[config.mk]
export PLATFORM = ihp-sg13g2
export DESIGN_NAME = apb_completer_flat
export DESIGN_NICKNAME = d
export VERILOG_FILES = /design/src/rtl/apb_completer_pkg.sv /design/src/rtl/apb_completer_if.sv /design/src/rtl/apb_completer_setup_check.sv /design/src/rtl/apb_completer.sv /design/src/flat_wrapper.sv
export SDC_FILE = /design/constraint.sdc
export NUM_CORES = 1
export LEC_CHECK = 0
export BUFFER_PORTS_ARGS = -buffer_cell sg13g2_buf_4
export CAP_MARGIN = 20
export CORE_MARGIN = 22
export CORE_UTILIZATION = 52
export DETAILED_ROUTE_END_ITERATION = 7
export PLACE_DENSITY_LB_ADDON = 0.1
export SYNTH_ARGS = -nofsm -noshare
export SYNTH_HDL_FRONTEND = slang
export SYNTH_SLANG_ARGS = --single-unit
[constraint.sdc]
create_clock -name i_pclk -period 6.6 [get_ports i_pclk]
set_clock_uncertainty 0.15 [all_clocks]
set_input_delay 0 -clock i_pclk [delete_from_list [all_inputs] [get_ports i_pclk]]
set_output_delay 0 -clock i_pclk [all_outputs]
set_load 0.05 [all_outputs]
[src/rtl/apb_completer_pkg.sv]
// Shared types for the APB completer: FSM state encoding and the captured response.
package apb_completer_pkg;

  // Width of the captured read data; the completer's DATA_WIDTH must match it.
  localparam int APB_DATA_WIDTH = 32;

  typedef enum logic [1:0] {
    IDLE  = 2'd0,
    REQ   = 2'd1,
    RESP  = 2'd2,
    DRAIN = 2'd3
  } apb_state_e;

  typedef struct packed {
    logic                      err;
    logic [APB_DATA_WIDTH-1:0] data;
  } apb_resp_t;

endpackage

[src/rtl/apb_completer_if.sv]
// APB4/5 bus plus the local register request/ack bus, seen from both ends.
interface apb_completer_if #(
  parameter int ADDR_WIDTH = 32,
  parameter int DATA_WIDTH = 32
);
  logic [ADDR_WIDTH-1:0]   paddr;
  logic [2:0]              pprot;
  logic                    pnse;
  logic                    psel;
  logic                    penable;
  logic                    pwrite;
  logic [DATA_WIDTH-1:0]   pwdata;
  logic [DATA_WIDTH/8-1:0] pstrb;
  logic                    pready;
  logic [DATA_WIDTH-1:0]   prdata;
  logic                    pslverr;

  logic                    loc_req;
  logic                    loc_write;
  logic [ADDR_WIDTH-1:0]   loc_addr;
  logic [DATA_WIDTH-1:0]   loc_wdata;
  logic [DATA_WIDTH/8-1:0] loc_wstb;
  logic                    loc_ack;
  logic [DATA_WIDTH-1:0]   loc_rdata;
  logic                    loc_err;

  modport slave (
    input  paddr, pprot, pnse, psel, penable, pwrite, pwdata, pstrb,
    output pready, prdata, pslverr,
    output loc_req, loc_write, loc_addr, loc_wdata, loc_wstb,
    input  loc_ack, loc_rdata, loc_err
  );

  modport master (
    output paddr, pprot, pnse, psel, penable, pwrite, pwdata, pstrb,
    input  pready, prdata, pslverr,
    input  loc_req, loc_write, loc_addr, loc_wdata, loc_wstb,
    output loc_ack, loc_rdata, loc_err
  );
endinterface

[src/rtl/apb_completer_setup_check.sv]
// Combinational screening of an APB setup phase: alignment, window, strobe and privilege.
module apb_completer_setup_check #(
  parameter int                    ADDR_WIDTH = 32,
  parameter int                    DATA_WIDTH = 32,
  parameter logic [ADDR_WIDTH-1:0] BASE_ADDR  = '0,
  parameter logic [ADDR_WIDTH-1:0] SIZE_BYTES = 'h1000,
  parameter bit                    PRIV_ONLY  = 1'b0
) (
  input  logic [ADDR_WIDTH-1:0]   i_paddr,
  input  logic                    i_pwrite,
  input  logic [DATA_WIDTH/8-1:0] i_pstrb,
  input  logic [2:0]              i_pprot,
  output logic                    o_err
);
  localparam int                    LSB      = $clog2(DATA_WIDTH / 8);
  localparam logic [ADDR_WIDTH-1:0] WIN_MASK = ~(SIZE_BYTES - 1'b1);

  logic w_misaligned;
  logic w_outside;
  logic w_bad_strb;
  logic w_unpriv;
  logic w_unused_prot;

  generate
    if (LSB > 0) begin : g_align
      assign w_misaligned = |i_paddr[LSB-1:0];
    end else begin : g_no_align
      assign w_misaligned = 1'b0;
    end
  endgenerate

  // The window is power-of-two sized and aligned, so a masked compare suffices.
  assign w_outside     = (i_paddr & WIN_MASK) != BASE_ADDR;
  assign w_bad_strb    = ~i_pwrite & (|i_pstrb);
  assign w_unpriv      = PRIV_ONLY & ~i_pprot[0];
  assign w_unused_prot = &{1'b0, i_pprot[2:1]};

  assign o_err = w_misaligned | w_outside | w_bad_strb | w_unpriv;
endmodule

[src/rtl/apb_completer.sv]
// APB completer: screens setup phases, forwards good ones to the local req/ack bus,
// inserts wait states until ack and aborts with PSLVERR on timeout.
module apb_completer
  import apb_completer_pkg::*;
#(
  parameter int                    ADDR_WIDTH = 32,
  parameter int                    DATA_WIDTH = APB_DATA_WIDTH,
  parameter logic [ADDR_WIDTH-1:0] BASE_ADDR  = '0,
  parameter logic [ADDR_WIDTH-1:0] SIZE_BYTES = 'h1000,
  parameter int                    TIMEOUT    = 16,
  parameter bit                    PRIV_ONLY  = 1'b0
) (
  input logic              i_pclk,
  input logic              i_preset,
  apb_completer_if.slave   bus
);
  localparam int               CNT_W    = $clog2(TIMEOUT);
  localparam logic [CNT_W-1:0] CNT_LAST = CNT_W'(TIMEOUT - 1);

  apb_state_e              r_state, w_state_next;
  logic [CNT_W-1:0]        r_cnt, w_cnt_next;
  apb_resp_t               r_resp, w_resp_next;
  logic                    r_loc_req, w_loc_req_next;
  logic                    r_loc_write;
  logic [ADDR_WIDTH-1:0]   r_loc_addr;
  logic [DATA_WIDTH-1:0]   r_loc_wdata;
  logic [DATA_WIDTH/8-1:0] r_loc_wstb;
  logic                    w_load;
  logic                    w_setup_err;
  logic                    w_done;
  logic                    w_unused_pnse;

  assign w_unused_pnse = bus.pnse;

  apb_completer_setup_check #(
    .ADDR_WIDTH (ADDR_WIDTH),
    .DATA_WIDTH (DATA_WIDTH),
    .BASE_ADDR  (BASE_ADDR),
    .SIZE_BYTES (SIZE_BYTES),
    .PRIV_ONLY  (PRIV_ONLY)
  ) u_setup_check (
    .i_paddr  (bus.paddr),
    .i_pwrite (bus.pwrite),
    .i_pstrb  (bus.pstrb),
    .i_pprot  (bus.pprot),
    .o_err    (w_setup_err)
  );

  always_comb begin
    w_state_next   = r_state;
    w_cnt_next     = r_cnt;
    w_resp_next    = r_resp;
    w_loc_req_next = r_loc_req;
    w_load         = 1'b0;
    w_done         = 1'b0;
    case (r_state)
      IDLE: begin
        if (bus.psel && !bus.penable) begin
          w_cnt_next = '0;
          if (w_setup_err) begin
            w_resp_next  = '{err: 1'b1, data: '0};
            w_state_next = RESP;
          end else begin
            w_load         = 1'b1;
            w_loc_req_next = 1'b1;
            w_state_next   = REQ;
          end
        end
      end
      REQ, DRAIN: begin
        if (bus.loc_ack) begin
          w_done           = 1'b1;
          w_resp_next.err  = bus.loc_err;
          w_resp_next.data = r_loc_write ? '0 : APB_DATA_WIDTH'(bus.loc_rdata);
        end else if (r_cnt == CNT_LAST) begin
          w_done      = 1'b1;
          w_resp_next = '{err: 1'b1, data: '0};
        end else begin
          w_cnt_next = r_cnt + 1'b1;
          if (r_state == REQ && !bus.psel) begin
            w_state_next = DRAIN;
          end
        end
        // An abandoned transfer owes no APB response once the local side finishes.
        if (w_done) begin
          w_loc_req_next = 1'b0;
          w_state_next   = (r_state == REQ && bus.psel) ? RESP : IDLE;
        end
      end
      RESP:    w_state_next = IDLE;
      default: w_state_next = IDLE;
    endcase
  end

  always_ff @(posedge i_pclk or posedge i_preset) begin
    if (i_preset) begin
      r_state     <= IDLE;
      r_cnt       <= '0;
      r_resp      <= '0;
      r_loc_req   <= 1'b0;
      r_loc_write <= 1'b0;
      r_loc_addr  <= '0;
      r_loc_wdata <= '0;
      r_loc_wstb  <= '0;
    end else begin
      r_state   <= w_state_next;
      r_cnt     <= w_cnt_next;
      r_resp    <= w_resp_next;
      r_loc_req <= w_loc_req_next;
      if (w_load) begin
        r_loc_write <= bus.pwrite;
        r_loc_addr  <= bus.paddr - BASE_ADDR;
        r_loc_wdata <= bus.pwdata;
        r_loc_wstb  <= bus.pwrite ? bus.pstrb : '0;
      end
    end
  end

  assign bus.pready    = (r_state == RESP);
  assign bus.pslverr   = (r_state == RESP) && r_resp.err;
  assign bus.prdata    = (r_state == RESP && !r_resp.err) ? DATA_WIDTH'(r_resp.data) : '0;
  assign bus.loc_req   = r_loc_req;
  assign bus.loc_write = r_loc_write;
  assign bus.loc_addr  = r_loc_addr;
  assign bus.loc_wdata = r_loc_wdata;
  assign bus.loc_wstb  = r_loc_wstb;
endmodule

[src/flat_wrapper.sv]
// flat-port wrapper written by rule: the top's interface ports become plain ports
module apb_completer_flat import apb_completer_pkg::*;
#(
  parameter int                    ADDR_WIDTH = 32,
  parameter int                    DATA_WIDTH = APB_DATA_WIDTH,
  parameter logic [ADDR_WIDTH-1:0] BASE_ADDR  = '0,
  parameter logic [ADDR_WIDTH-1:0] SIZE_BYTES = 'h1000,
  parameter int                    TIMEOUT    = 16,
  parameter bit                    PRIV_ONLY  = 1'b0
)
  (i_pclk, i_preset, bus_paddr, bus_pprot, bus_pnse, bus_psel, bus_penable, bus_pwrite, bus_pwdata, bus_pstrb, bus_pready, bus_prdata, bus_pslverr, bus_loc_req, bus_loc_write, bus_loc_addr, bus_loc_wdata, bus_loc_wstb, bus_loc_ack, bus_loc_rdata, bus_loc_err);
  apb_completer_if #(.ADDR_WIDTH(ADDR_WIDTH), .DATA_WIDTH(DATA_WIDTH)) bus_i ();
  input logic i_pclk;
  input logic i_preset;
  input wire logic [$bits(bus_i.paddr)-1:0] bus_paddr;
  input wire logic [$bits(bus_i.pprot)-1:0] bus_pprot;
  input wire logic [$bits(bus_i.pnse)-1:0] bus_pnse;
  input wire logic [$bits(bus_i.psel)-1:0] bus_psel;
  input wire logic [$bits(bus_i.penable)-1:0] bus_penable;
  input wire logic [$bits(bus_i.pwrite)-1:0] bus_pwrite;
  input wire logic [$bits(bus_i.pwdata)-1:0] bus_pwdata;
  input wire logic [$bits(bus_i.pstrb)-1:0] bus_pstrb;
  output wire logic [$bits(bus_i.pready)-1:0] bus_pready;
  output wire logic [$bits(bus_i.prdata)-1:0] bus_prdata;
  output wire logic [$bits(bus_i.pslverr)-1:0] bus_pslverr;
  output wire logic [$bits(bus_i.loc_req)-1:0] bus_loc_req;
  output wire logic [$bits(bus_i.loc_write)-1:0] bus_loc_write;
  output wire logic [$bits(bus_i.loc_addr)-1:0] bus_loc_addr;
  output wire logic [$bits(bus_i.loc_wdata)-1:0] bus_loc_wdata;
  output wire logic [$bits(bus_i.loc_wstb)-1:0] bus_loc_wstb;
  input wire logic [$bits(bus_i.loc_ack)-1:0] bus_loc_ack;
  input wire logic [$bits(bus_i.loc_rdata)-1:0] bus_loc_rdata;
  input wire logic [$bits(bus_i.loc_err)-1:0] bus_loc_err;
  assign bus_i.paddr = bus_paddr;
  assign bus_i.pprot = bus_pprot;
  assign bus_i.pnse = bus_pnse;
  assign bus_i.psel = bus_psel;
  assign bus_i.penable = bus_penable;
  assign bus_i.pwrite = bus_pwrite;
  assign bus_i.pwdata = bus_pwdata;
  assign bus_i.pstrb = bus_pstrb;
  assign bus_pready = bus_i.pready;
  assign bus_prdata = bus_i.prdata;
  assign bus_pslverr = bus_i.pslverr;
  assign bus_loc_req = bus_i.loc_req;
  assign bus_loc_write = bus_i.loc_write;
  assign bus_loc_addr = bus_i.loc_addr;
  assign bus_loc_wdata = bus_i.loc_wdata;
  assign bus_loc_wstb = bus_i.loc_wstb;
  assign bus_i.loc_ack = bus_loc_ack;
  assign bus_i.loc_rdata = bus_loc_rdata;
  assign bus_i.loc_err = bus_loc_err;
  apb_completer #(.ADDR_WIDTH(ADDR_WIDTH), .DATA_WIDTH(DATA_WIDTH), .BASE_ADDR(BASE_ADDR), .SIZE_BYTES(SIZE_BYTES), .TIMEOUT(TIMEOUT), .PRIV_ONLY(PRIV_ONLY)) u_core (.i_pclk(i_pclk), .i_preset(i_preset), .bus(bus_i));
endmodule
==> After elaboration in Yosys (flattened, before gate mapping) <==
Cells that the tools add are included.
{ "op_classes": {"mux": 30, "bitwise": 4, "add_sub_neg": 1, "n_reduce_logical": 18, "n_eq_ne": 14} }
{ "ops": {"columns": ["op", "count"], "rows": [
  ["33-bit two-way mux", 4],
  ["33-bit one-hot mux with 2 select lines", 1],
  ["32-bit two-way mux", 2],
  ["32-bit nonzero test", 1],
  ["4-bit two-way mux", 4],
  ["4-bit AND reduction", 4],
  ["2-bit two-way mux", 7],
  ["1-bit two-way mux", 9],
  ["2-bit inequality test, second input constant", 4],
  ["4-bit one-hot mux with 2 select lines", 1],
  ["3-bit by 2-bit inequality test with 1-bit output, second input constant", 2],
  ["2-bit one-hot mux with 3 select lines", 1],
  ["1-bit logical AND", 5],
  ["4-bit by 1-bit adder with 4-bit output, second input constant", 1],
  ["2-bit equality test, second input constant", 2],
  ["4-bit equality test, second input constant", 1],
  ["2-bit by 1-bit inequality test with 1-bit output, second input constant", 2],
  ["2-bit OR reduction", 2],
  ["4-bit OR reduction", 1],
  ["1-bit zero test", 3],
  ["3-bit by 1-bit inequality test with 1-bit output, second input constant", 1],
  ["3-bit inequality test, second input constant", 1],
  ["2-bit by 1-bit equality test with 1-bit output, second input constant", 1],
  ["2-bit zero test", 1],
  ["5 further kinds", 6]
]} }
{ "totals": {"wordCells": 76, "input_bits": 111, "register_bits": 109, "output_inout_bits": 104} }

==> Depth between registers and ports, before layout <==
Gate-level depths: netlist of the first run.
{ "logic_depth": {"ltp_word": 7, "mapped_depth": 8, "depth_no_buf": 5} }

==> Cells and area by module <==
Synthesis of the first run repeated with hierarchy kept, for this count alone.
{ "unflattened": {"cells_unflattened": 502, "hier_area_um2": 9915.7} }
{ "modules_own_cells": {"columns": ["module", "cells_each", "seq_area_each_um2", "area_each_um2", "instances"], "rows": [
  ["apb_completer", 492, 5339.8, 9765.1, 1],
  ["apb_completer_setup_check", 10, 0.0, 150.6, 1]
]} }

==> Least setup slack after synthesis of the first run <==
No wires, ideal clock.
{ "synth_path": {"path_kind": "register to output", "from": "register u_core.r_state[1]", "to": "output port bus_prdata[10]", "path_stages_with_launch": 6, "arrival_time_ns": 1.245, "n_path_buf": 2, "setup_slack_ns": 5.205, "required_ns": 6.450, "cell_sequence": "dfrbpq_1 > nor2b_1 > and2_1 > buf_1 > buf_1 > and2_1"} }
{ "synth_between": {"elab_chain_cells": 3} }
{ "synth_lines": {"columns": ["item", "line", "rtl"], "rows": [
  ["start: declaration", "apb_completer.sv:20", "apb_state_e r_state, w_state_next;"],
  ["start signal: assignment", "apb_completer.sv:106", "r_state <= w_state_next;"],
  ["2-bit equality test", null, null],
  ["named net bus_pready", "flat_wrapper.sv:23", "output wire logic [$bits(bus_i.pready)-1:0] bus_pready;"],
  ["1-bit logical AND", "apb_completer.sv:121", "assign bus.prdata = (r_state == RESP && !r_resp.err) ? DATA_WIDTH'(r_resp.data) : '0;"],
  ["32-bit two-way mux", "apb_completer.sv:121", null],
  ["end: declaration", "flat_wrapper.sv:24", "output wire logic [$bits(bus_i.prdata)-1:0] bus_prdata;"]
]} }
The timed path passes the listed nets, and every way through them passes these cells.

==> Final worst setup path of the first run <==
{ "layout_path": {"from": "input port bus_paddr[31]", "to": "register u_core.r_loc_wstb[3] (netlist: u_core.bus.loc_wstb[3])"} }
{ "layout_between": {"elab_chain_cells": 6} }
{ "layout_lines": {"columns": ["item", "line", "rtl"], "rows": [
  ["start: declaration", "flat_wrapper.sv:15", "input wire logic [$bits(bus_i.paddr)-1:0] bus_paddr;"],
  ["32-bit nonzero test", "apb_completer_setup_check.sv:33", "assign w_outside = (i_paddr & WIN_MASK) != BASE_ADDR;"],
  ["1-bit bitwise OR (2 in series)", "apb_completer_setup_check.sv:38", "assign o_err = w_misaligned | w_outside | w_bad_strb | w_unpriv;"],
  ["1-bit two-way mux", "apb_completer.sv:60", "if (w_setup_err) begin"],
  ["1-bit two-way mux", "apb_completer.sv:58", "if (bus.psel && !bus.penable) begin"],
  ["1-bit two-way mux", "apb_completer.sv:56", "case (r_state)"],
  ["end signal: assignment", "apb_completer.sv:114", "r_loc_wstb <= bus.pwrite ? bus.pstrb : '0;"],
  ["end: declaration", "apb_completer.sv:27", "logic [DATA_WIDTH/8-1:0] r_loc_wstb;"]
]} }
No other way between the ends.
A chain may end at the register's enable or synchronous reset.

==> results.json, run 1 <==
{
  "status": "complete, but fails checks",
  "violations": "fanout limit",
  "cap_violations": 0,
  "wl_mm": 21.4,
  "drtPass1Iterations": 4,
  "hp-class": "primary input to flop",
  "cts_made_buffers": 17,
  "crit_fanout": 8,
  "fp.dieW_um": 170,
  "wl_per_cell_um": 29.8,
  "clock-root-buffer": "buf_4",
  "seqPwrFrac": 0.677,
  "slew_headroom": 0.820,
  "drive_above_1_share": 0.319,
  "post-route-drc-count": 0,
  "overflow": 0,
  "gr-usage-all-layers": 0.102,
  "final_hold_viol_count": 0,
  "htreeDepth": 4,
  "drtIter0Drc": 191,
  "synthCells": 358,
  "period_share": 0.451,
  "grt_pass1_wl_mm": 32.2,
  "via_per_inst": 5.39,
  "max_freq_mhz": 336,
  "num_io_pins": 215,
  "holdWs_ns": 0.0431,
  "syn_area_per_cell_um2": 22.9,
  "clkSinkCount": 109,
  "grt_antenna_before_repair": 0,
  "die-area_um2": 28800,
  "intPower_mw": 1.13,
  "die_h_um": 170,
  "net-switching-power_mw": 0.178,
  "worstMarginPinSlew_ns": 0.451,
  "power_leakage_nw": 298,
  "ant_nets": 0,
  "rows": 33,
  "cts.clk_slew.worst_paths_ns": 0.04,
  "slowest_stage": "dlygate4sd3_1",
  "fin_crit_ns": 2.98,
  "dr_wl_metal4_um": 314,
  "critical_path_arrival_ns": 3.03,
  "ir_worst_vdd_mv": 5.78,
  "diodes": 0,
  "end_kind": "flop",
  "clock_latency_ns": 0.33,
  "worstPathRequired_ns": 6.65,
  "worst-path-buf-inv": 7,
  "final-setup-viol-count": 0,
  "powerDensity_nw_per_um2": 97.4,
  "crit_chain": "dlygate4sd3_1 > buf_4 > nor4_1 > dlygate4sd3_1 > nand4_1 > dlygate4sd3_1 > nor4_2 > buf_1 > buf_1 > nand3_1 > dlygate4sd3_1 > o21ai_1",
  "drv_slew": 0,
  "cpMostUsedCell": "dlygate4sd3_1",
  "swShare": 0.136,
  "rsz0062_at_grt": "no",
  "drv_fanout": 1,
  "synth.distinct_cells": 24,
  "tapCellCount": 0,
  "vias": 3870,
  "start_util": 0.525,
  "finalWeightedCongestion": 0.573,
  "comb_power_share": 0.067,
  "regArea_um2": 5340,
  "cts_resized": 0,
  "area_growth_pct": 64.0,
  "seq_area_frac_synth": 0.651,
  "cts_tree": "done",
  "core_area_um2": 15600,
  "grt_max_degree": 17,
  "wl_metal2_mm": 12.8,
  "fin_setup_tns_ns": 0,
  "hpwl_mm": 15.4,
  "multi_input_area_um2": 2550,
  "synth-seq-cells": 109,
  "nFillCells": 445,
  "first_global_vias": 4284,
  "yosysWarnings": 1,
  "cp_top_family": "buffers and inverters",
  "syn_area_um2": 8200,
  "nets": 828,
  "cpPeakStageDelay_ns": 0.46,
  "io_buffers": 210,
  "syn_nets": 469,
  "metal3_wirelength_mm": 8.30,
  "cp-start-kind": "primary input",
  "critical_path_class": "primary input to flop",
  "clock_path_buffers": 2,
  "clkPwrFrac": 0.256
}
==> worst reg2reg max path, stage by stage (launching register included) <==
cell and delay (ns):
dfrbpq_1 0.23, or2_1 0.15, or2_1 0.19, nor4_2 0.38
buf_1 0.24, buf_1 0.19, nand3_1 0.13, dlygate4sd3_1 0.41
o21ai_1 0.04
==> repair_timing <==
action	4_1_cts	5_1_grt
hold endpoints to repair	91	0
setup buffers	0	0
hold buffers	109	0
==> worst paths after layout <==
check / from / endpoint / slack, ns / cells past startpoint
worst max-delay path: bus_paddr[31] / u_core.bus.loc_wstb[3]$_DFFE_PP0P_ / 3.62 / 12
worst min-delay path: bus_paddr[16] / u_core.r_resp[18]$_DFFE_PP0P_ / 0.04 / 6
worst max register to register: u_core.r_state[0]$_DFFE_PP0P_ / u_core.bus.loc_wstb[3]$_DFFE_PP0P_ / 4.36 / 8
worst min register to register: u_core.bus.loc_addr[23]$_DFFE_PP0P_ / u_core.bus.loc_addr[23]$_DFFE_PP0P_ / 0.13 / 1
max in group asynchronous: i_preset / u_core.bus.loc_write$_DFFE_PP0P_ / 5.21 / 7
min in group asynchronous: i_preset / u_core.bus.loc_wdata[15]$_DFFE_PP0P_ / 0.21 / 3
==> synthesized netlist by cell type <==
| master | instances | area [um2] |
|---|---|---|
| buf_2 | 3 | 27.2 |
| and2_1 | 66 | 599 |
| o21ai_1 | 13 | 118 |
| nor2b_1 | 24 | 218 |
| nand2b_1 | 5 | 45.4 |
| nand4_1 | 2 | 21.8 |
| nor4_2 | 1 | 21.8 |
| buf_8 | 8 | 189 |
| inv_1 | 8 | 43.5 |
| a21oi_1 | 4 | 36.3 |
| or2_1 | 2 | 18.1 |
| nor4_1 | 6 | 65.3 |
| nand2_2 | 1 | 10.9 |
| buf_1 | 8 | 58.1 |
| nand3_1 | 6 | 54.4 |
| a21o_1 | 33 | 419 |
| mux2_1 | 43 | 780 |
| nor3_1 | 3 | 27.2 |
| nand2_1 | 4 | 29.0 |
| or4_1 | 1 | 14.5 |
| xnor2_1 | 1 | 14.5 |
| a22oi_1 | 1 | 10.8 |
| nor2_1 | 6 | 43.5 |
| dfrbpq_1 | 109 | 5340 |
==> through the flow <==
stage | instance area, um2 | instances | power, mW | util | setup slack [ns]
after floorplan | 8200 | 358 | 0.914 | - | 4.37
after global placement | 11300 | 589 | 0.949 | 0.721 | 4.59
after detailed placement | 11300 | 589 | 0.950 | 0.721 | 4.51
after CTS | 13500 | 718 | 1.32 | 0.861 | 3.74
after global routing | 13500 | 718 | 1.34 | 0.861 | 3.50
final | 13500 | 718 | 1.31 | 0.861 | 3.62
==> layer usage <==
layer   vias to the layer above  part of all wire  GRT usage
Metal1                     2012                 -          -
Metal2                     1807              0.60      0.285
Metal3                       49              0.39      0.138
Metal4                        2             0.015    0.00206
Metal5                        -           0.00033          0
==> area by class of cell <==
| type | instances | area share |
|---|---|---|
| Clock buffer | 17 | 0.0291 |
| Multi-Input combinational cell | 222 | 0.189 |
| Inverter | 8 | 0.00324 |
| Clock inverter | 3 | 0.00121 |
| Timing Repair Buffer | 359 | 0.380 |
| Sequential cell | 109 | 0.397 |
==> power groups by stage <==
stage / Sequential, mW / Combinational, mW / Clock [mW]
2_1_floorplan: 0.901 / 0.0134 / 0
3_3_place_gp: 0.898 / 0.0513 / 0
3_5_place_dp: 0.898 / 0.0526 / 0
4_1_cts: 0.887 / 0.0868 / 0.343
5_1_grt: 0.887 / 0.0930 / 0.362
6_report: 0.888 / 0.0881 / 0.336
==> flip-flops by register name, indices dropped and copies added, names as in the netlist <==
register and count:
u_core.r_resp 33, u_core.bus.loc_write 1, u_core.bus.loc_wstb 4, u_core.bus.loc_req 1
u_core.bus.loc_addr 32, u_core.bus.loc_wdata 32, u_core.r_state 2, u_core.r_cnt 4
==> placed cells by master, fill, tap and decap left out <==
cell and instances:
nand2b_1 5, buf_8 16, dlygate4sd3_1 109, and2_1 66, nand2_2 1, nand4_1 2, nor2_1 6, nor3_1 3
o21ai_1 13, nor2b_1 24, or4_1 1, inv_1 11, a21oi_1 4, nand2_1 4, xnor2_1 1, a21o_1 33
mux2_1 43, dfrbpq_1 109, nand3_1 6, buf_1 40, buf_4 211, a22oi_1 1, or2_1 2, nor4_2 1
nor4_1 6
==> logic make-up after synthesis <==
| logic type | Yosys count | synth area share |
|---|---|---|
| xor+xnor | 1 | 0.00177 |
| flops | 109 | 0.651 |
| mux | 43 | 0.0951 |
| buf+inv | 27 | 0.0387 |
| simple gates | 127 | 0.142 |
| compound gates | 51 | 0.0712 |
Note: power is estimated with default switching activity, not from simulation.
==> run 2, diff against run 1 <==
- CORE_UTILIZATION: 52 -> 44
- clock period: 6.6 -> 2.55 ns (I/O delays scaled with it)
==> results.json, run 2 (synthesis results as in run 1) <==
{
  "tapCellCount": 0,
  "hold_depth": 6,
  "wl_mm": 21.3,
  "die-area_um2": 32600,
  "drtPass1Iterations": 4,
  "final_hold_viol_count": 0,
  "final-setup-viol-count": 0,
  "status": "complete, but fails checks",
  "io_buffers": 210,
  "critical_path_class": "primary input to flop",
  "gr-usage-all-layers": 0.0881,
  "drv_slew": 0,
  "start_util": 0.455,
  "clkSinkCount": 109,
  "vias": 3746,
  "core_area_um2": 18000,
  "clock-root-buffer": "buf_4",
  "fin_setup_tns_ns": 0,
  "ant_nets": 0,
  "die_h_um": 181,
  "drv_fanout": 1,
  "max_freq_mhz": 421,
  "powerDensity_nw_per_um2": 254,
  "clock_path_buffers": 2,
  "hold_end": "u_core.bus.loc_req$_DFFE_PP0P_",
  "ir_worst_vdd_mv": 5.90,
  "wl_per_cell_um": 29.8,
  "area_growth_pct": 62.9,
  "placed_area_um2": 11300,
  "rsz0062_at_grt": "no",
  "cap_violations": 0,
  "clock_latency_ns": 0.33,
  "critical_path_arrival_ns": 2.42,
  "diodes": 0,
  "nets": 825,
  "rows": 35,
  "hpwl_mm": 16.0,
  "grt_max_degree": 17,
  "power_leakage_nw": 435,
  "pre_cts_slack_ns": 0.669,
  "cts_resized": 0,
  "final_cell_mix": "211 x buf_4, 109 x dfrbpq_1, 101 x dlygate4sd3_1",
  "end_kind": "flop",
  "drive_above_1_share": 0.324,
  "rrSetupSlack_ns": 0.73,
  "setup_ws_ns": 0.172,
  "cts_made_buffers": 17,
  "first_global_vias": 4291,
  "drtIter0Drc": 122,
  "regMostFlops": "u_core.r_resp",
  "crit_fanout": 8,
  "grt_antenna_before_repair": 0,
  "num_io_pins": 215,
  "htreeDepth": 4,
  "fp.dieW_um": 181,
  "hp-class": "primary input to flop",
  "worstMarginPinSlew_ns": 0.299,
  "metal3_wirelength_mm": 9.11,
  "cts.clk_slew.worst_paths_ns": 0.04,
  "via_per_inst": 5.24,
  "fin_crit_ns": 2.38,
  "worstPathRequired_ns": 2.59,
  "post-route-drc-count": 0,
  "cp-start-kind": "primary input",
  "slew_headroom": 0.881,
  "largest_reg_flops": 33,
  "grt_pass1_wl_mm": 32.1,
  "r2r_end": "u_core.bus.loc_wstb[1]$_DFFE_PP0P_",
  "finalWeightedCongestion": 0.591,
  "dr_wl_metal4_um": 217,
  "wl_metal2_mm": 12.0,
  "reg2reg_depth": 8,
  "period_share": 0.933,
  "finalInstanceArea_um2": 13400,
  "cts_tree": "done",
  "violations": "fanout limit",
  "reg2reg_from": "u_core.r_state[0]$_DFFE_PP0P_",
  "hp-start": "bus_paddr[22]",
  "final_common_cell": "buf_4",
  "overflow": 0
}
run 2: cell types whose count changed in the layout (fill, tap and decap cells not counted):
cell	previous run	this run
dlygate4sd3_1	109	101
buf_2	0	3
buf_1	40	42
run 2: area by class of cell:
cell class / instances / area [um2]
clock buffers: 17 / 392
clock inverters: 3 / 16.3
fillers: 732 / 4670
inverters: 8 / 43.5
multi-input cells: 222 / 2550
flip-flops and latches: 109 / 5340
repair buffers: 356 / 5030
run 2: worst max-delay path: stages:
cell,delay [ns]
dlygate4sd3_1,0.37
buf_4,0.08
nor4_1,0.09
dlygate4sd3_1,0.40
nand2_1,0.07
dlygate4sd3_1,0.41
nor4_2,0.14
buf_2,0.14
buf_1,0.17
nand3_1,0.11
dlygate4sd3_1,0.39
o21ai_1,0.04
run 2: metal layers:
metal   GRT usage  vias up  share of wire
Metal1          -     2006              -
Metal2      0.229     1712           0.56
Metal3      0.134       28           0.43
Metal4          0        0          0.010
Metal5          0        -              0
run 2: timing repair:
item                                   4_1_cts  5_1_grt
endpoints found under the hold margin       90        0
setup buffers                                0        4
hold buffers                               101        0
setup endpoints to repair                    0       18
run 2: worst max path at each step:
stage          slack [ns]                                   end           from
2_1_floorplan        0.32    u_core.bus.loc_addr[0]$_DFFE_PP0P_       i_preset
3_3_place_gp         0.74  u_core.bus.loc_wdata[19]$_DFFE_PP0P_  bus_paddr[25]
3_5_place_dp         0.67  u_core.bus.loc_wdata[24]$_DFFE_PP0P_  bus_paddr[17]
4_1_cts              0.07    u_core.bus.loc_wstb[3]$_DFFE_PP0P_  bus_paddr[19]
5_1_grt              0.07    u_core.bus.loc_wstb[0]$_DFFE_PP0P_  bus_paddr[19]
6_report             0.17    u_core.bus.loc_wstb[1]$_DFFE_PP0P_  bus_paddr[19]
run 2: power breakdown:
group | internal [mW] | total [mW] | switching [mW]
clock network | 0.477 | 0.875 | 0.399
logic | 0.157 | 0.226 | 0.0693
registers | 2.30 | 2.30 | 0.000619
run 2: per-stage QoR:
stage	cells	utilization	hold slack, ns	power (mW)
2_1_floorplan	358	-	-0.0512	2.37
3_3_place_gp	590	0.625	0.0259	2.46
3_5_place_dp	590	0.625	0.0296	2.46
4_1_cts	711	0.739	0.00115	3.41
5_1_grt	715	0.741	0.0676	3.48
6_report	715	0.741	0.0411	3.40
==> run 3, diff against run 2 <==
- CORE_UTILIZATION: 44 -> 45
- CTS_BUF_LIST: not set -> sg13g2_buf_8
==> results.json, run 3 (synthesis results as in run 1) <==
{
  "status": "complete, but fails checks",
  "violations": "fanout limit",
  "wl_metal2_mm": 12.0,
  "drtPass1Iterations": 4,
  "cpMostUsedCell": "dlygate4sd3_1",
  "grt_pass1_wl_mm": 31.4,
  "final_cell_mix": "210 x buf_4, 109 x dfrbpq_1, 95 x dlygate4sd3_1",
  "instances_no_fill": 711,
  "period_share": 0.853,
  "finalWeightedCongestion": 0.594,
  "crit_fanout": 8,
  "reg2reg_depth": 9,
  "dp_cells": 594,
  "max_freq_mhz": 460,
  "post-route-drc-count": 0,
  "htreeDepth": 4,
  "hold_depth": 6,
  "critical_path_class": "primary input to flop",
  "drtIter0Drc": 165,
  "cp_top_family": "buffers and inverters",
  "die-area_um2": 32100,
  "final_common_cell": "buf_4",
  "cp-start-kind": "primary input",
  "clock_path_buffers": 2,
  "cts_tree": "done",
  "slew_headroom": 0.895,
  "cts.clk_slew.worst_paths_ns": 0.03,
  "holdWs_ns": 0.0342,
  "drv_slew": 0,
  "hp-class": "primary input to flop",
  "dr_wl_metal4_um": 250,
  "rows": 35,
  "vias": 3715,
  "io_buffers": 210,
  "overflow": 0,
  "rsz0062_at_grt": "no",
  "area_growth_pct": 62.3,
  "fin_crit_ns": 2.18,
  "clkSinkCount": 109,
  "nets": 821,
  "cpPeakStageDelay_ns": 0.40,
  "core_area_um2": 17800,
  "fp.dieW_um": 179,
  "worst-path-buf-inv": 7,
  "powerDensity_nw_per_um2": 256,
  "clock-root-buffer": "buf_8",
  "wl_per_cell_um": 30.0,
  "diodes": 0,
  "gr-usage-all-layers": 0.0901,
  "power_leakage_nw": 433,
  "die_h_um": 179,
  "tapCellCount": 0,
  "ant_nets": 0,
  "slowest_stage": "dlygate4sd3_1",
  "grt_max_degree": 17,
  "cts_made_buffers": 17,
  "worstMarginPinSlew_ns": 0.262,
  "wl_mm": 21.3,
  "final_hold_viol_count": 0,
  "start_util": 0.460,
  "metal3_wirelength_mm": 9.05,
  "fin_setup_tns_ns": 0,
  "grt_antenna_before_repair": 0,
  "critical_path_arrival_ns": 2.12,
  "cap_violations": 0,
  "drv_fanout": 1,
  "crit_chain": "dlygate4sd3_1 > buf_4 > nor2_1 > dlygate4sd3_1 > nand2_1 > nor4_2 > buf_8 > buf_2 > buf_1 > nand3_1 > dlygate4sd3_1 > o21ai_1",
  "num_io_pins": 215,
  "regMostFlops": "u_core.r_resp",
  "via_per_inst": 5.23,
  "largest_reg_flops": 33,
  "ir_worst_vdd_mv": 4.82,
  "first_global_vias": 4175,
  "clock_latency_ns": 0.23,
  "hpwl_mm": 16.0,
  "worst-path-stages": 12,
  "end_kind": "flop",
  "drive_above_1_share": 0.329,
  "final-setup-viol-count": 0,
  "worstPathRequired_ns": 2.49
}
==> run 3: power breakdown <==
group          total, mW  internal, mW  switching (mW)
registers           2.30          2.30        0.000652
logic              0.227         0.157          0.0700
clock network      0.876         0.490           0.386
==> run 3: final cells by class <==
cell class / instances / area (um2)
repair buffers: 352 / 4960
clock inverters: 3 / 16.3
inverters: 8 / 43.5
flip-flops and latches: 109 / 5340
multi-input cells: 222 / 2550
fillers: 681 / 4530
clock buffers: 17 / 401
==> run 3: path summary, 6_finish.rpt <==
check	from	to	slack, ns
max	bus_paddr[18]	u_core.bus.loc_wstb[2]$_DFFE_PP0P_	0.37
min	bus_paddr[19]	u_core.bus.loc_req$_DFFE_PP0P_	0.03
max reg2reg	u_core.r_state[0]$_DFFE_PP0P_	u_core.bus.loc_wstb[2]$_DFFE_PP0P_	0.58
min reg2reg	u_core.bus.loc_addr[28]$_DFFE_PP0P_	u_core.bus.loc_addr[28]$_DFFE_PP0P_	0.13
max in group asynchronous	i_preset	u_core.r_resp[22]$_DFFE_PP0P_	1.16
min in group asynchronous	i_preset	u_core.bus.loc_addr[18]$_DFFE_PP0P_	0.36
==> run 3: routing by layer <==
metal / vias to the layer above / part of all wire / GRT usage
Metal4: 0 / 0.012 / 0.000865
Metal5: - / 0 / 0
Metal3: 36 / 0.42 / 0.136
Metal1: 1999 / - / -
Metal2: 1680 / 0.56 / 0.236
==> run 3: worst reg2reg max path, stage delays in order (launching register included) <==
cell and delay, ns:
dfrbpq_1 0.23, or2_1 0.15, or2_1 0.18, nor4_2 0.19
buf_8 0.14, buf_2 0.08, buf_1 0.16, nand3_1 0.11
dlygate4sd3_1 0.40, o21ai_1 0.05
==> run 3: metrics by stage <==
| stage | instance area (um2) | power (mW) | util | setup WS (ns) |
|---|---|---|---|---|
| detailed placement | 11300 | 2.46 | 0.635 | 0.662 |
| floorplan | 8200 | 2.37 | - | 0.320 |
| global route | 13300 | 3.49 | 0.746 | 0.236 |
| CTS | 13300 | 3.43 | 0.745 | 0.162 |
| finish | 13300 | 3.40 | 0.746 | 0.375 |
| global placement | 11300 | 2.46 | 0.634 | 0.772 |
==> run 3: what timing repair did <==
item,4_1_cts,5_1_grt
hold buffers,95,0
resized for setup,0,0
hold endpoints to repair,90,0
setup buffers,0,2
setup endpoints to repair,0,4
